===== src/rtl/pdes_pkg.sv =====
// rtl/pdes_pkg.sv - shared widths, message field offsets and decision codes
package pdes_pkg;

  function automatic int nb_core(input int num_core);
    return (num_core > 1) ? $clog2(num_core) : 1;
  endfunction

  function automatic int nb_lp(input int num_lp);
    return (num_lp > 1) ? $clog2(num_lp) : 1;
  endfunction

  // Message layout: time at the bottom, LP id above it, history count in [31:28].
  localparam int TIME_LSB = 0;
  localparam int HIST_LSB = 28;
  localparam int HIST_WID = 4;

  function automatic int lp_lsb(input int time_wid);
    return TIME_LSB + time_wid;
  endfunction

  typedef enum logic [1:0] {
    DEC_NONE,
    DEC_RETURN,
    DEC_ISSUE
  } dec_e;

endpackage


===== src/rtl/rr_arbiter.sv =====
// rtl/rr_arbiter.sv - round-robin arbiter, search starts at ptr
import pdes_pkg::*;

module rr_arbiter #(
  parameter  int N  = 4,
  localparam int NB = nb_core(N)
) (
  input  logic [N-1:0]  req,
  input  logic [NB-1:0] ptr,
  output logic [N-1:0]  grant,
  output logic [NB-1:0] idx,
  output logic          vld
);

  logic [NB-1:0] cand;

  // N is a power of two, so the NB-bit add wraps the search naturally.
  always_comb begin
    grant = '0;
    idx   = '0;
    vld   = 1'b0;
    cand  = '0;
    for (int i = 0; i < N; i++) begin
      cand = ptr + NB'(i);
      if (!vld && req[cand]) begin
        vld         = 1'b1;
        grant[cand] = 1'b1;
        idx         = cand;
      end
    end
  end

endmodule


===== src/rtl/event_dispatcher.sv =====
// rtl/event_dispatcher.sv - issues queued events to idle cores, returns finished ones
import pdes_pkg::*;

module event_dispatcher #(
  parameter  int NUM_CORE = 4,
  parameter  int NUM_LP   = 8,
  parameter  int TIME_WID = 16,
  parameter  int MSG_WID  = 32,
  localparam int NB_CORE  = nb_core(NUM_CORE)
) (
  input  logic                        clk,
  input  logic                        reset_n,
  input  logic [MSG_WID-1:0]          q_msg,
  input  logic                        q_vld,
  output logic                        q_rdy,
  output logic [MSG_WID-1:0]          enq_msg,
  output logic                        enq_vld,
  input  logic                        enq_rdy,
  input  logic                        halt,
  output logic [MSG_WID-1:0]          core_msg_out,
  output logic [NUM_CORE-1:0]         core_start,
  input  logic [NUM_CORE*MSG_WID-1:0] core_msg_in,
  input  logic [NUM_CORE-1:0]         core_done,
  output logic [NUM_CORE-1:0]         core_ack,
  output logic [MSG_WID-1:0]          mon_msg,
  output logic                        mon_sent_vld,
  output logic                        mon_rcv_vld,
  output logic [NB_CORE-1:0]          mon_core_id,
  output logic [NUM_CORE-1:0]         core_active,
  output logic [NB_CORE:0]            num_active,
  output logic                        idle
);

  if (NUM_CORE < 2 || (NUM_CORE & (NUM_CORE - 1)) != 0 ||
      lp_lsb(TIME_WID) + nb_lp(NUM_LP) > HIST_LSB || MSG_WID < HIST_LSB + HIST_WID) begin : g_bad_cfg
    $error("event_dispatcher: unsupported parameter set");
  end

  logic [NUM_CORE-1:0] core_active_q, core_active_d;
  logic [NB_CORE-1:0]  rr_ptr_q, rr_ptr_d;
  logic [MSG_WID-1:0]  enq_msg_q, enq_msg_d;
  logic                enq_vld_q, enq_vld_d;
  logic [MSG_WID-1:0]  core_msg_out_q, core_msg_out_d;
  logic [NUM_CORE-1:0] core_start_q, core_start_d;
  logic [MSG_WID-1:0]  mon_msg_q, mon_msg_d;
  logic                mon_sent_q, mon_sent_d;
  logic                mon_rcv_q, mon_rcv_d;
  logic [NB_CORE-1:0]  mon_core_id_q, mon_core_id_d;
  logic [NB_CORE:0]    num_active_q, num_active_d;
  logic                idle_q, idle_d;

  logic [NUM_CORE-1:0] ret_req, ret_grant;
  logic [NB_CORE-1:0]  ret_idx, iss_idx;
  logic                ret_vld;
  logic [MSG_WID-1:0]  ret_msg;
  dec_e                dec;

  assign ret_req = core_done & core_active_q;
  assign ret_msg = core_msg_in[int'(ret_idx)*MSG_WID +: MSG_WID];

  rr_arbiter #(.N(NUM_CORE)) u_rr_arbiter (
    .req   (ret_req),
    .ptr   (rr_ptr_q),
    .grant (ret_grant),
    .idx   (ret_idx),
    .vld   (ret_vld)
  );

  always_comb begin
    iss_idx = '0;
    for (int i = NUM_CORE - 1; i >= 0; i--) begin
      if (!core_active_q[i]) iss_idx = NB_CORE'(i);
    end
  end

  // A pending return, even one stalled by enq_rdy, keeps new issues out.
  always_comb begin
    dec = DEC_NONE;
    if (ret_vld) begin
      if (enq_rdy) dec = DEC_RETURN;
    end else if (q_vld && !halt && !(&core_active_q)) begin
      dec = DEC_ISSUE;
    end
  end

  assign q_rdy    = (dec == DEC_ISSUE);
  assign core_ack = (dec == DEC_RETURN) ? ret_grant : '0;

  always_comb begin
    core_active_d  = core_active_q;
    rr_ptr_d       = rr_ptr_q;
    enq_msg_d      = enq_msg_q;
    enq_vld_d      = 1'b0;
    core_msg_out_d = core_msg_out_q;
    core_start_d   = '0;
    mon_msg_d      = mon_msg_q;
    mon_sent_d     = 1'b0;
    mon_rcv_d      = 1'b0;
    mon_core_id_d  = mon_core_id_q;
    num_active_d   = '0;
    case (dec)
      DEC_RETURN: begin
        mon_rcv_d              = 1'b1;
        mon_core_id_d          = ret_idx;
        mon_msg_d              = ret_msg;
        enq_msg_d              = ret_msg;
        enq_vld_d              = 1'b1;
        core_active_d[ret_idx] = 1'b0;
        rr_ptr_d               = ret_idx + NB_CORE'(1);
      end
      DEC_ISSUE: begin
        mon_sent_d             = 1'b1;
        mon_core_id_d          = iss_idx;
        mon_msg_d              = q_msg;
        core_msg_out_d         = q_msg;
        core_start_d[iss_idx]  = 1'b1;
        core_active_d[iss_idx] = 1'b1;
      end
      default: ;
    endcase
    for (int i = 0; i < NUM_CORE; i++) begin
      num_active_d = num_active_d + (NB_CORE+1)'(core_active_d[i]);
    end
    idle_d = (core_active_d == '0) && !q_vld && (dec == DEC_NONE);
  end

  always_ff @(posedge clk or negedge reset_n) begin
    if (!reset_n) begin
      core_active_q  <= '0;
      rr_ptr_q       <= '0;
      enq_msg_q      <= '0;
      enq_vld_q      <= 1'b0;
      core_msg_out_q <= '0;
      core_start_q   <= '0;
      mon_msg_q      <= '0;
      mon_sent_q     <= 1'b0;
      mon_rcv_q      <= 1'b0;
      mon_core_id_q  <= '0;
      num_active_q   <= '0;
      idle_q         <= 1'b0;
    end else begin
      core_active_q  <= core_active_d;
      rr_ptr_q       <= rr_ptr_d;
      enq_msg_q      <= enq_msg_d;
      enq_vld_q      <= enq_vld_d;
      core_msg_out_q <= core_msg_out_d;
      core_start_q   <= core_start_d;
      mon_msg_q      <= mon_msg_d;
      mon_sent_q     <= mon_sent_d;
      mon_rcv_q      <= mon_rcv_d;
      mon_core_id_q  <= mon_core_id_d;
      num_active_q   <= num_active_d;
      idle_q         <= idle_d;
    end
  end

  assign core_active  = core_active_q;
  assign enq_msg      = enq_msg_q;
  assign enq_vld      = enq_vld_q;
  assign core_msg_out = core_msg_out_q;
  assign core_start   = core_start_q;
  assign mon_msg      = mon_msg_q;
  assign mon_sent_vld = mon_sent_q;
  assign mon_rcv_vld  = mon_rcv_q;
  assign mon_core_id  = mon_core_id_q;
  assign num_active   = num_active_q;
  assign idle         = idle_q;

endmodule


===== config.mk =====
export PLATFORM = ihp-sg13g2
export DESIGN_NAME = event_dispatcher
export DESIGN_NICKNAME = d
export VERILOG_FILES = /design/src/rtl/pdes_pkg.sv /design/src/rtl/rr_arbiter.sv /design/src/rtl/event_dispatcher.sv
export SDC_FILE = /design/constraint.sdc
export NUM_CORES = 1
export LEC_CHECK = 0
export BUFFER_PORTS_ARGS = -buffer_cell sg13g2_buf_2
export CORE_MARGIN = 20
export CORE_UTILIZATION = 50
export DETAILED_ROUTE_END_ITERATION = 8
export PLACE_DENSITY_LB_ADDON = 0.2
export SLEW_MARGIN = 10
export SYNTH_ARGS = -nofsm -noshare
export SYNTH_HDL_FRONTEND = slang
export SYNTH_SLANG_ARGS = --single-unit

===== constraint.sdc =====
create_clock -name clk -period 3 [get_ports clk]
set_input_delay 0.3 -clock clk [delete_from_list [all_inputs] [get_ports clk]]
set_output_delay 0.3 -clock clk [all_outputs]
set_load 0.02 [all_outputs]

# Word-level counts from Yosys, hierarchy flattened
# Cells that the tools add are included.
# classes
eq_ne	2
bitwise_logic	7
n_lt_le_gt_ge	12
reduce_logical	23
mux	46
add_sub_neg	7
n_shift	1
# op_table
op	n
128-bit by 8-bit indexed part select with 32-bit output	1
32-bit one-hot mux with 2 select lines	1
4-bit two-way mux	6
2-bit two-way mux	10
2-bit by 3-bit less-than comparator with 1-bit output (second input constant)	6
1-bit two-way mux	17
4-bit OR	4
1-bit logical AND	13
1-bit demux with 2-bit select	6
2-bit by 1-bit greater-or-equal comparator with 1-bit output (second input constant)	6
4-bit AND	2
1-bit binary-select mux with 2-bit select	4
4-bit one-hot mux with 2 select lines	1
1-bit zero test	6
2-bit by 1-bit adder with 2-bit output (second input constant)	2
2-bit adder (second input constant)	2
4-bit zero test	1
4-bit NOT	1
2-bit one-hot mux with 2 select lines	1
4-bit AND reduction	1
2-bit by 1-bit adder with 3-bit output	1
3-bit by 1-bit adder with 3-bit output	1
1-bit by 1-bit adder with 2-bit output	1
2-bit by 1-bit equality test with 1-bit output (second input constant)	1
other kinds (3)	3
# totals
inputBits	169
regBits	114
wordCells	109
output_inout_bits	118

# Depth between registers and ports, before layout
# Gate-level depths: netlist of the first run.
# depth
word_depth	23
depth_mapped	10
depth_no_buf	8

# Cells and area by module
# From an unflattened synthesis of the first run, not the netlist that was laid out.
# unflattened
cells_unflattened	498
area_unflattened_um2	10066.3
# by_module_without_submodules
mod	seq_area_each_um2	area_each_um2	instances	cells_each
event_dispatcher	5584.7	9763.3	1	467
rr_arbiter	0.0	303.0	1	31

# Least setup slack after synthesis of the first run
# No wires, ideal clock.
# synth_path
kind	flip-flop to output port
startpoint	reg core_active_q[1], in the netlist core_active[1]
endpoint	out core_ack[3]
n_path_buf	3
t_required_ns	2.700
path_stages_with_launch	9
arrival_ns	1.177
slack_ns	1.523
path_cell_list	dfrbpq_1 > buf_8 > and2_1 > a22oi_1 > nor3_2 > buf_4 > buf_4 > nand2_1 > nor2_1
# synth_via
elab_chain_cells	16
elab_cells_between_ends	33
classes_between	eq/ne: 1; mux: 19; bitwise: 4; reduce/logical: 9
# synth_lines
element	line_no	source
start: declaration	event_dispatcher.sv:39	logic [NUM_CORE-1:0] core_active_q, core_active_d;
start signal: assignment	event_dispatcher.sv:142	core_active_q <= core_active_d;
4-bit AND	event_dispatcher.sv:58	assign ret_req = core_done & core_active_q;
1-bit binary-select mux with 2-bit select	rr_arbiter.sv:25	if (!vld && req[cand]) begin
1-bit two-way mux (not written as such)	rr_arbiter.sv:25	
1-bit two-way mux	rr_arbiter.sv:25	
1-bit zero test	rr_arbiter.sv:25	
1-bit logical AND	rr_arbiter.sv:25	
1-bit two-way mux	rr_arbiter.sv:25	
1-bit zero test	rr_arbiter.sv:25	
1-bit logical AND	rr_arbiter.sv:25	
1-bit two-way mux	rr_arbiter.sv:25	
1-bit zero test	rr_arbiter.sv:25	
1-bit logical AND	rr_arbiter.sv:25	
1-bit two-way mux	rr_arbiter.sv:25	
2-bit two-way mux	event_dispatcher.sv:79	if (ret_vld) begin
2-bit by 1-bit equality test with 1-bit output	event_dispatcher.sv:87	assign core_ack = (dec == DEC_RETURN) ? ret_grant : '0;
4-bit two-way mux *	event_dispatcher.sv:87	
end: declaration	event_dispatcher.sv:24	output logic [NUM_CORE-1:0] core_ack,
# Every way passes the cells marked *; elsewhere a longest branch is shown, timed or not. The select of a mux whose other input is x is not followed.

# Worst setup path in the final report of the first run
# layout_path
startpoint	reg core_active_q[0], in the netlist core_active[0]
endpoint	out core_ack[3]
# The elaborated chain is that of the path after synthesis.

==> metrics.md, run 1 <==
| Metric | Value |
|---|---|
| Tap cells | `0` |
| GRT Util Overall | `0.112` |
| R2r startpoint | `core_active[0]` |
| Critical path arrival | `1.88 ns` |
| Die area | `0.0327 mm^2` |
| NumNets Final | `1016` |
| Die Ht | `181 um` |
| Sequential Area | `0.00558 mm^2` |
| R2R cell count | `10` |
| Layout cell share with drive strength beyond 1 | `0.403` |
| Top cells by area, synth | `dfrbpq_1 (56%), mux4_1 (12%), nand2_1 (5.3%), o21ai_1 (4.8%), a22oi_1 (4.2%)` |
| H-tree depth | `5` |
| Initial Util | `0.518` |
| Port bufs | `286` |
| Worst path max stage delay | `0.38 ns` |
| Register area share after synthesis | `0.563` |
| FMAX | `459 MHz` |
| Post-CTS Hold Buffers | `0` |
| Crit path time final | `2.18 ns` |
| Final GP Congestion | `0.643` |
| Remaining Overflow, GRT | `0` |
| Synth Cell Area | `0.00992 mm^2` |
| Routed vias/inst | `5.92` |
| CTS tree | `done` |
| Drt first pass iters | `4` |
| Power per Cell Area | `571 mW/mm^2` |
| Final Max Slew Viols | `0` |
| Count of cell types in the netlist | `34` |
| Final Cycle Share | `0.726` |
| Critical path class | `reg -> out` |
| Clk buf depth | `3` |
| Die W | `181 um` |
| TritonCTS buffer count | `49` |
| Yosys warning count | `1` |
| Layout overhead on the synthesized area | `42.7%` |
| P_leak | `440 nW` |
| Synth Instances | `482` |
| Delay-heaviest family, CP | `simple AND/OR/NAND/NOR gates` |
| Post-route DRC | `0` |
| Final HPWL DP | `22.6 mm` |
| Final core utilization | `0.740` |
| Synthesized Nets | `651` |
| # setup viols final | `0` |
| Avg Cell Area, Syn | `20.6 um^2` |
| Area of the multi-input gates | `0.00363 mm^2` |
| CP max stage cell | `nor3_2` |
| Worst path depth | `8` |
| R2R Setup Slk | `1.02 ns` |
| Pin count of the biggest net entering global routing | `17` |
| Worst-Skew Late Latency | `0.36 ns` |
| MaxCap Viol Count | `0` |
| Cell Count, Final, Fillers Out | `859` |
| Synth area leader | `dfrbpq_1` |
| Number of global-route vias before repair | `5421` |
| Synth top area share | `0.563` |
| Antenna viol nets, final | `0` |
| Starting DRT DRC Count | `374` |
| Core ar. | `0.0191 mm^2` |
| Max-fanout violation count | `1` |
| Worst VDD drop | `7.69 mV` |
| Worst Setup EP | `core_ack[3]` |
| Post-CTS setup buffer count | `0` |
| Root buffer cell | `buf_8` |
| Placed cells | `796` |
| Total routed wirelength | `27.8 mm` |
| Inserted Diodes | `0` |
| Final Skew | `0.00561 ns` |
| Clk slew on worst S/H paths | `0.02 ns` |
| # IOs | `287` |
| Fillers | `804` |
| Post-CTS resize count | `0` |
| Instance area at placement | `0.0126 mm^2` |
| Cell area after layout | `0.0142 mm^2` |
| Worst slew pin tran | `0.426 ns` |
| Crit path cell chain | `buf_1, nand3_1, a22oi_1, nor3_2, buf_2, nand2_1, nor2_1, buf_2` |
| Setup TNS | `0 ns` |
| FF+latch count, synth | `114` |
| Reg2reg end | `mon_msg[19]` |
| Status | `complete, but fails checks` |
| Cell row count | `36` |
| Hold Vio Cnt, Final | `0` |
| Clock Sinks | `114` |
| Initial antenna violation count | `0` |
| RSZ-0062 raised after global routing | `no` |
| Crit path launch type | `register` |
| Violated checks | `max-fanout violations` |
| Buffers & Inverters on Critical Path | `3` |
| CP endpoint kind | `output port` |
| Critical Path RT | `2.70 ns` |
| Critical Path Most Common Cell | `buf_2` |
| Routed via count | `5089` |
| Critical path fanouts, max | `8` |
| First-pass GRT wire length | `41.1 mm` |
| Worst Setup SP | `core_active[0]` |
| Worst Hold Class | `in -> reg` |
| Primary FF master, synth | `dfrbpq_1` |
| Rel. slew slack | `0.830` |
| DR WL/cell | `32.4 um` |
==> power by group <==
group / switching, mW / total [mW] / internal, mW
registers: 0.248 / 3.30 / 3.05
logic: 1.41 / 2.58 / 1.17
clock network: 0.617 / 2.21 / 1.59
==> cell usage after synthesis (3+ instances only) <==
library cell	number
nor3_1	4
xnor2_1	3
nand3_1	4
buf_2	4
buf_8	6
nand2_1	72
o21ai_1	52
buf_4	5
nor2_1	6
buf_1	20
mux4_1	32
mux2_1	20
and2_1	7
dfrbpq_1	114
a21oi_1	21
a22oi_1	38
inv_1	54
==> layout make-up <==
| class | count | share of cell area |
|---|---|---|
| clock buffer | 49 | 0.106 |
| inverter | 56 | 0.0220 |
| clock inverter | 14 | 0.00538 |
| multi-input combinational | 277 | 0.256 |
| timing repair buffer | 349 | 0.216 |
| sequential | 114 | 0.394 |
==> worst register-to-register path, stage by stage (launching register included) <==
cell and delay (ns):
dfrbpq_1 0.20, buf_1 0.13, a22oi_1 0.12, nand4_1 0.35
inv_4 0.10, buf_1 0.15, buf_1 0.20, buf_1 0.20
buf_1 0.23, a22oi_1 0.12, nand2_1 0.05
==> per-layer routing <==
layer	vias to the layer above	routed length, um	GRT usage
Metal1	2564	-	-
Metal2	2366	15000	0.290
Metal3	155	11900	0.172
Metal4	4	844	0.000547
Metal5	-	52	0
==> registers in the layout, summed over array words and instances (netlist names) <==
name and cells:
mon_sent_vld 1, mon_rcv_vld 1, core_msg_out 32, core_start 4, mon_core_id 2, rr_ptr_q 2, num_active 3, enq_msg 32
idle 1, mon_msg 32, core_active 4
==> cells by family (layout without fill, tap and decap cells) <==
family / Yosys count / after routing / share of synthesized area
AO/OA/AOI/OAI: 115 / 115 / 0.114
XOR/XNOR: 3 / 3 / 0.00439
buffers and inverters: 91 / 468 / 0.0713
flip-flops: 114 / 114 / 0.563
multiplexers: 52 / 52 / 0.159
AND/OR/NAND/NOR: 107 / 107 / 0.0881
==> stage by stage <==
stage / worst slack, ns / hold WS, ns / power (mW)
after floorplan: 1.52 / 0.298 / 4.92
after global routing: 0.676 / 0.116 / 8.42
final: 0.821 / 0.138 / 8.08
after detailed placement: 1.02 / 0.279 / 5.88
after global placement: 1.12 / 0.273 / 5.82
after CTS: 0.797 / 0.120 / 8.11
==> cell usage in the layout, fill, tap and decap left out <==
| master | netlist | routed |
|---|---|---|
| nor4_2 | 1 | 1 |
| nand3b_1 | 2 | 2 |
| and2_1 | 7 | 7 |
| buf_8 | 6 | 33 |
| and3_2 | 1 | 1 |
| inv_1 | 54 | 68 |
| dfrbpq_1 | 114 | 114 |
| and2_2 | 1 | 1 |
| nor3_1 | 4 | 4 |
| o21ai_1 | 52 | 52 |
| a21oi_2 | 1 | 1 |
| buf_2 | 4 | 288 |
| a22oi_1 | 38 | 38 |
| nand2_1 | 72 | 72 |
| nand4_1 | 2 | 2 |
| xnor2_1 | 3 | 3 |
| mux2_1 | 20 | 20 |
| a21oi_1 | 21 | 21 |
| buf_16 | 0 | 16 |
| nor3_2 | 1 | 1 |
| nor4_1 | 1 | 1 |
| buf_1 | 20 | 61 |
| inv_2 | 1 | 1 |
| nand2b_2 | 1 | 1 |
| inv_4 | 1 | 1 |
| nand3_1 | 4 | 4 |
| nand2b_1 | 1 | 1 |
| mux4_1 | 32 | 32 |
| or2_1 | 1 | 1 |
| nor2b_1 | 1 | 1 |
| a221oi_1 | 1 | 1 |
| a21o_1 | 2 | 2 |
| nand2_2 | 1 | 1 |
| nor2_1 | 6 | 6 |
==> worst min path at each step <==
stage / start / end / slack [ns] / cells after the start
floorplan: rr_ptr_q[1] / rr_ptr_q[1] / 0.30 / 2
global placement: core_msg_out[1] / core_msg_out[1] / 0.27 / 2
detailed placement: core_msg_out[21] / core_msg_out[21] / 0.28 / 2
CTS: q_vld / idle / 0.12 / 3
global route: q_msg[29] / core_msg_out[29] / 0.12 / 2
finish: q_msg[9] / mon_msg[9] / 0.14 / 3
(Power assumes the default switching activity.)
==> run 2: changes to the inputs <==
--- a/config.mk
+++ b/config.mk
@@ -7,7 +7,7 @@
 export LEC_CHECK = 0
 export BUFFER_PORTS_ARGS = -buffer_cell sg13g2_buf_2
 export CORE_MARGIN = 20
-export CORE_UTILIZATION = 50
+export CORE_UTILIZATION = 43
 export DETAILED_ROUTE_END_ITERATION = 8
 export PLACE_DENSITY_LB_ADDON = 0.2
 export SLEW_MARGIN = 10
==> constraint.sdc (replaced) <==
create_clock -name clk -period 1.9 [get_ports clk]
set_input_delay 0.19 -clock clk [delete_from_list [all_inputs] [get_ports clk]]
set_output_delay 0.19 -clock clk [all_outputs]
set_load 0.02 [all_outputs]
==> metrics.md, run 2 (synthesized netlist as in run 1, its figures left out) <==
| Metric | Value |
|---|---|
| Status | `complete, but fails checks` |
| Violated checks | `max-fanout violations` |
| Tap cells | `0 (unchanged)` |
| RSZ-0062 raised after global routing | `no` |
| Number of global-route vias before repair | `5355 (-1.2%)` |
| Pin count of the biggest net entering global routing | `17 (unchanged)` |
| Worst-Skew Late Latency | `0.36 ns (about the same)` |
| Routed via count | `5001 (-1.7%)` |
| Instance area at placement | `0.0127 mm^2 (+0.89%)` |
| Die area | `0.0368 mm^2 (+13%)` |
| Worst Setup SP | `core_active[3]` |
| Seq pwr share | `0.404 (-0.004)` |
| Critical path class | `reg -> out` |
| Critical path arrival | `1.58 ns (-0.30 ns)` |
| Most frequent cells in the layout | `buf_2 (298), dfrbpq_1 (114), nand2_1 (72)` |
| Die Ht | `192 um (+6.1%)` |
| Area of the multi-input gates | `0.00363 mm^2 (unchanged)` |
| TritonCTS buffer count | `49 (unchanged)` |
| Crit path launch type | `register` |
| GRT Util Overall | `0.101 (-0.0109)` |
| P_leak | `624 nW (+42%)` |
| Starting DRT DRC Count | `319 (-15%)` |
| Cell area after layout | `0.0143 mm^2 (+1.2%)` |
| DR WL/cell | `32.4 um (+0.18%)` |
| Port bufs | `286 (unchanged)` |
| Routed vias/inst | `5.74 (-3.1%)` |
| Logic pwr share | `0.324 (+0.005)` |
| Sequential Area | `0.00558 mm^2 (unchanged)` |
| Final Max Slew Viols | `0 (unchanged)` |
| Layout cell share with drive strength beyond 1 | `0.414 (+0.0117)` |
| Root buffer cell | `buf_8` |
| First-pass GRT wire length | `41.0 mm (-0.14%)` |
| Post-CTS Hold Buffers | `0 (unchanged)` |
| Critical Path RT | `1.71 ns (-0.99 ns)` |
| Initial antenna violation count | `0 (unchanged)` |
| Layout overhead on the synthesized area | `44.4%` |
| Setup TNS | `0 ns (unchanged)` |
| Final Skew | `0.00376 ns (-0.00185 ns)` |
| P_sw | `3.61 mW (+59%)` |
| Core ar. | `0.0224 mm^2 (+17%)` |
| Cell Count, Final, Fillers Out | `871 (+1.4%)` |
| Remaining Overflow, GRT | `0 (unchanged)` |
| Clk network pwr share | `0.272 (about the same)` |
| Internal Power | `9.26 mW (+59%)` |
| Max-fanout violation count | `1 (unchanged)` |
| Final Cycle Share | `0.933` |
| Final GP Congestion | `0.634 (-1.3%)` |
| Cell row count | `39 (+8.3%)` |
| # setup viols final | `0 (unchanged)` |
| Most common library cell in the layout ignoring fill and taps | `buf_2` |
| Total routed wirelength | `28.3 mm (+1.6%)` |
| Inserted Diodes | `0 (unchanged)` |
| Place WS | `0.234 ns (-0.785 ns)` |
| CP endpoint kind | `output port` |
| R2r startpoint | `core_active[3]` |
| Rel. slew slack | `0.835 (+0.00521)` |
| Final worst slack | `0.127 ns (-0.693 ns)` |
| Die W | `192 um (+6.1%)` |
| MaxCap Viol Count | `0 (unchanged)` |
| Hold Vio Cnt, Final | `0 (unchanged)` |
| Initial Util | `0.444 (-0.0747)` |
| Critical path fanouts, max | `8 (unchanged)` |
| NumNets Final | `1028 (+1.2%)` |
| # IOs | `287 (unchanged)` |
| Fillers | `1107 (+38%)` |
| Switching Share | `0.280 (-0.000604)` |
| Worst slew pin tran | `0.413 ns (-0.0131 ns)` |
| Drt first pass iters | `4 (unchanged)` |
| H-tree depth | `5 (unchanged)` |
| Worst Hold Class | `in -> reg` |
| FMAX | `564 MHz` |
| CTS tree | `done` |
| Post-route DRC | `0 (unchanged)` |
| Worst VDD drop | `14.2 mV (+84%)` |
| Clk buf depth | `3 (unchanged)` |
| Clock Sinks | `114 (unchanged)` |
| Final HPWL DP | `23.1 mm (+2.1%)` |
| Power per Cell Area | `898 mW/mm^2 (+57%)` |
| Crit path time final | `1.77 ns` |
| Placed cells | `803 (+0.88%)` |
| Clk slew on worst S/H paths | `0.02 ns (about the same)` |
| Worst hold start | `q_msg[14]` |
| Antenna viol nets, final | `0 (unchanged)` |
-- run 2: cell types whose count changed in the layout (fill, tap and decap cells not counted), sizes merged --
cell	before	now
buf	398	410
-- run 2: final timing paths --
check,end,slack (ns),depth (start not counted)
max reg2reg,num_active[0],0.30,9
max in group asynchronous,enq_msg[20],1.25,3
max,q_rdy,0.13,7
min,core_msg_out[14],0.02,3
min in group asynchronous,core_msg_out[28],0.08,1
min reg2reg,core_msg_out[12],0.28,2
-- run 2: layout make-up --
cell class,instances,share of cell area
flip-flops and latches,114,0.390
multi-input cells,277,0.253
repair buffers,361,0.225
clock buffers,49,0.105
inverters,56,0.0218
clock inverters,14,0.00532
-- run 2: what timing repair did --
item,in CTS,in global routing
setup buffers,1,4
gates resized for setup,1,3
pin swaps,0,3
cloned,0,0
endpoints found under the setup margin,2,2
-- run 2: metal layers --
layer | vias to the layer above | GRT usage | wire (um)
Metal1 | 2577 | - | -
Metal2 | 2317 | 0.254 | 15100
Metal3 | 107 | 0.160 | 12600
Metal4 | 0 | 0.00147 | 574
Metal5 | - | 0 | 0
-- run 2: critical path: stages, from the launching register on --
cell      delay [ns]
dfrbpq_1        0.21
buf_1           0.14
nand4_1         0.08
nand4_1         0.25
inv_4           0.08
buf_2           0.15
buf_1           0.17
buf_2           0.14
-- run 2: power groups by stage --
stage	Sequential [mW]	Clock, mW	Combinational, mW
CTS	5.20	3.53	4.18
finish	5.19	3.50	4.18
floorplan	5.76	0	2.01
global route	5.27	3.66	4.50
global placement	5.18	0	4.11
detailed placement	5.21	0	4.15
-- run 2: per-stage QoR --
step           utilization  total power [mW]  hold WS (ns)
3_3_place_gp         0.568              9.29         0.273
2_1_floorplan            -              7.77         0.287
3_5_place_dp         0.568              9.36         0.280
6_report             0.641              12.9        0.0206
4_1_cts              0.639              12.9       0.00129
5_1_grt              0.641              13.4       0.00254
==> run 3: changes to the inputs <==
--- a/config.mk
+++ b/config.mk
@@ -7,7 +7,7 @@
 export LEC_CHECK = 0
 export BUFFER_PORTS_ARGS = -buffer_cell sg13g2_buf_2
 export CORE_MARGIN = 20
-export CORE_UTILIZATION = 43
+export CORE_UTILIZATION = 50
 export DETAILED_ROUTE_END_ITERATION = 8
 export PLACE_DENSITY_LB_ADDON = 0.2
 export SLEW_MARGIN = 10
==> constraint.sdc (replaced) <==
create_clock -name clk -period 2.05 [get_ports clk]
set_input_delay 0.205 -clock clk [delete_from_list [all_inputs] [get_ports clk]]
set_output_delay 0.205 -clock clk [all_outputs]
set_load 0.02 [all_outputs]
==> metrics.md, run 3 (synthesized netlist as in run 1, its figures left out) <==
| Metric | Value |
|---|---|
| Status | `complete, but fails checks` |
| Violated checks | `max-fanout violations` |
| R2r startpoint | `core_active[1]` |
| Final Cycle Share | `0.904` |
| R2R cell count | `8 (-1)` |
| NumNets Final | `1028 (unchanged)` |
| TritonCTS buffer count | `49 (unchanged)` |
| Critical path class | `reg -> out` |
| Setup TNS | `0 ns (unchanged)` |
| Core ar. | `0.0191 mm^2 (-14%)` |
| Layout overhead on the synthesized area | `44.1%` |
| GRT Util Overall | `0.113 (+0.0115)` |
| RSZ-0062 raised after global routing | `no` |
| Final Skew | `0.0119 ns (+0.00812 ns)` |
| Die W | `181 um (-5.8%)` |
| Worst path depth | `6 (-1)` |
| Die Ht | `181 um (-5.8%)` |
| Reg2reg end | `core_msg_out[20]` |
| Most common library cell in the layout ignoring fill and taps | `buf_2` |
| Worst-Skew Late Latency | `0.37 ns (about the same)` |
| R2R Setup Slk | `0.37 ns (+0.07 ns)` |
| Cell row count | `36 (-7.7%)` |
| Drt first pass iters | `4 (unchanged)` |
| Total Power | `11.9 mW (-7.4%)` |
| Initial antenna violation count | `0 (unchanged)` |
| Delay-heaviest family, CP | `buffers and inverters` |
| CP endpoint kind | `output port` |
| Crit path time final | `1.85 ns` |
| Worst Setup SP | `core_active[2]` |
| Max-fanout violation count | `1 (unchanged)` |
| Post-CTS Hold Buffers | `0 (unchanged)` |
| Clock Sinks | `114 (unchanged)` |
| # setup viols final | `0 (unchanged)` |
| Port bufs | `286 (unchanged)` |
| Layout cell share with drive strength beyond 1 | `0.403 (-0.0115)` |
| Worst Setup EP | `q_rdy` |
| First-pass GRT wire length | `40.9 mm (-0.28%)` |
| Remaining Overflow, GRT | `0 (unchanged)` |
| Critical path fanouts, max | `8 (unchanged)` |
| P_leak | `435 nW (-30%)` |
| Worst VDD drop | `16.5 mV (+17%)` |
| Placed cells | `804 (+0.12%)` |
| Initial Util | `0.518 (+0.0747)` |
| Final GP Congestion | `0.644 (+1.6%)` |
| CTS tree | `done` |
| Routed via count | `5105 (+2.1%)` |
| Antenna viol nets, final | `0 (unchanged)` |
| Cell Count, Final, Fillers Out | `871 (unchanged)` |
| Starting DRT DRC Count | `251 (-21%)` |
| Post-route DRC | `0 (unchanged)` |
| Hold Vio Cnt, Final | `0 (unchanged)` |
| Clk buf depth | `3 (unchanged)` |
| Final HPWL DP | `22.9 mm (-0.93%)` |
| Most frequent cells in the layout | `buf_2 (289), dfrbpq_1 (114), nand2_1 (72)` |
| Pin count of the biggest net entering global routing | `17 (unchanged)` |
| Critical Path RT | `1.85 ns (+0.14 ns)` |
| Worst path max stage delay | `0.24 ns (about the same)` |
| Worst slew pin tran | `0.308 ns (-0.105 ns)` |
| Root buffer cell | `buf_8` |
| MaxCap Viol Count | `0 (unchanged)` |
| Total routed wirelength | `28.0 mm (-0.84%)` |
| Clk slew on worst S/H paths | `0.03 ns (about the same)` |
| Crit path launch type | `register` |
| Critical path arrival | `1.65 ns (+0.07 ns)` |
| Critical Path Most Common Cell | `buf_1` |
| # IOs | `287 (unchanged)` |
| Rel. slew slack | `0.877 (+0.0420)` |
| FMAX | `540 MHz` |
| Buffers & Inverters on Critical Path | `4 (-1)` |
| CP max stage cell | `nand4_1` |
| Crit path cell chain | `a22oi_1, nand4_1, inv_4, buf_1, buf_1, buf_2` |
| Worst Hold Class | `in -> reg` |
| Number of global-route vias before repair | `5471 (+2.2%)` |
| Tap cells | `0 (unchanged)` |
| Die area | `0.0327 mm^2 (-11%)` |
| Instance area at placement | `0.0127 mm^2 (about the same)` |
| DR WL/cell | `32.2 um (-0.84%)` |
| Power per Cell Area | `833 mW/mm^2 (-7.2%)` |
| Final Max Slew Viols | `0 (unchanged)` |
| H-tree depth | `5 (unchanged)` |
| Routed vias/inst | `5.86 (+2.1%)` |
| Inserted Diodes | `0 (unchanged)` |
| Cell area after layout | `0.0143 mm^2 (-0.23%)` |
## run 3: cell types whose count changed in the layout (fill, tap and decap cells not counted)
cell / previous run / this run
buf_8: 36 / 35
buf_2: 298 / 289
buf_1: 58 / 68
## run 3: area by class of cell
type,count,area [um^2]
fill,798,4840
multi-input combinational,277,3630
inverter,56,312
clock buffer,49,1500
timing repair buffer,361,3190
clock inverter,14,76.2
sequential,114,5580
## run 3: worst min-delay path by stage
stage / from / to / cells after the start
3_3_place_gp: core_msg_out[23] / core_msg_out[23] / 2
5_1_grt: q_msg[13] / core_msg_out[13] / 2
2_1_floorplan: reset_n / core_active[0] / 0
6_report: q_msg[14] / core_msg_out[14] / 3
4_1_cts: q_msg[14] / core_msg_out[14] / 3
3_5_place_dp: core_msg_out[18] / core_msg_out[18] / 2
## run 3: tightest hold or removal path: stages
cell	delay [ns]
buf_2	0.06
inv_1	0.04
o21ai_1	0.06
## run 3: repair_timing
item                                   in CTS  in global routing
setup endpoints to repair                   0                  1
endpoints found under the hold margin       0                  0
gates resized for setup                     0                  0
setup buffers                               0                  4
## run 3: power by group
part	internal [mW]	switching, mW
sequential	4.46	0.389
clock	2.33	0.902
combinational	1.77	2.07
## run 3: routing by layer
layer	vias up	wire length, um	track usage
Metal3	144	12100	0.173
Metal4	2	923	0.00164
Metal1	2584	-	-
Metal5	-	7	0
Metal2	2375	15000	0.290
## run 3: per-stage QoR
stage / util / hold slack (ns) / setup slack, ns
after global routing: 0.747 / 0.0173 / 0.0545
after global placement: 0.663 / 0.272 / 0.407
final: 0.747 / 0.0363 / 0.196
after detailed placement: 0.663 / 0.278 / 0.326
after floorplan: - / 0.298 / 0.656
after CTS: 0.746 / 0.0156 / 0.0477
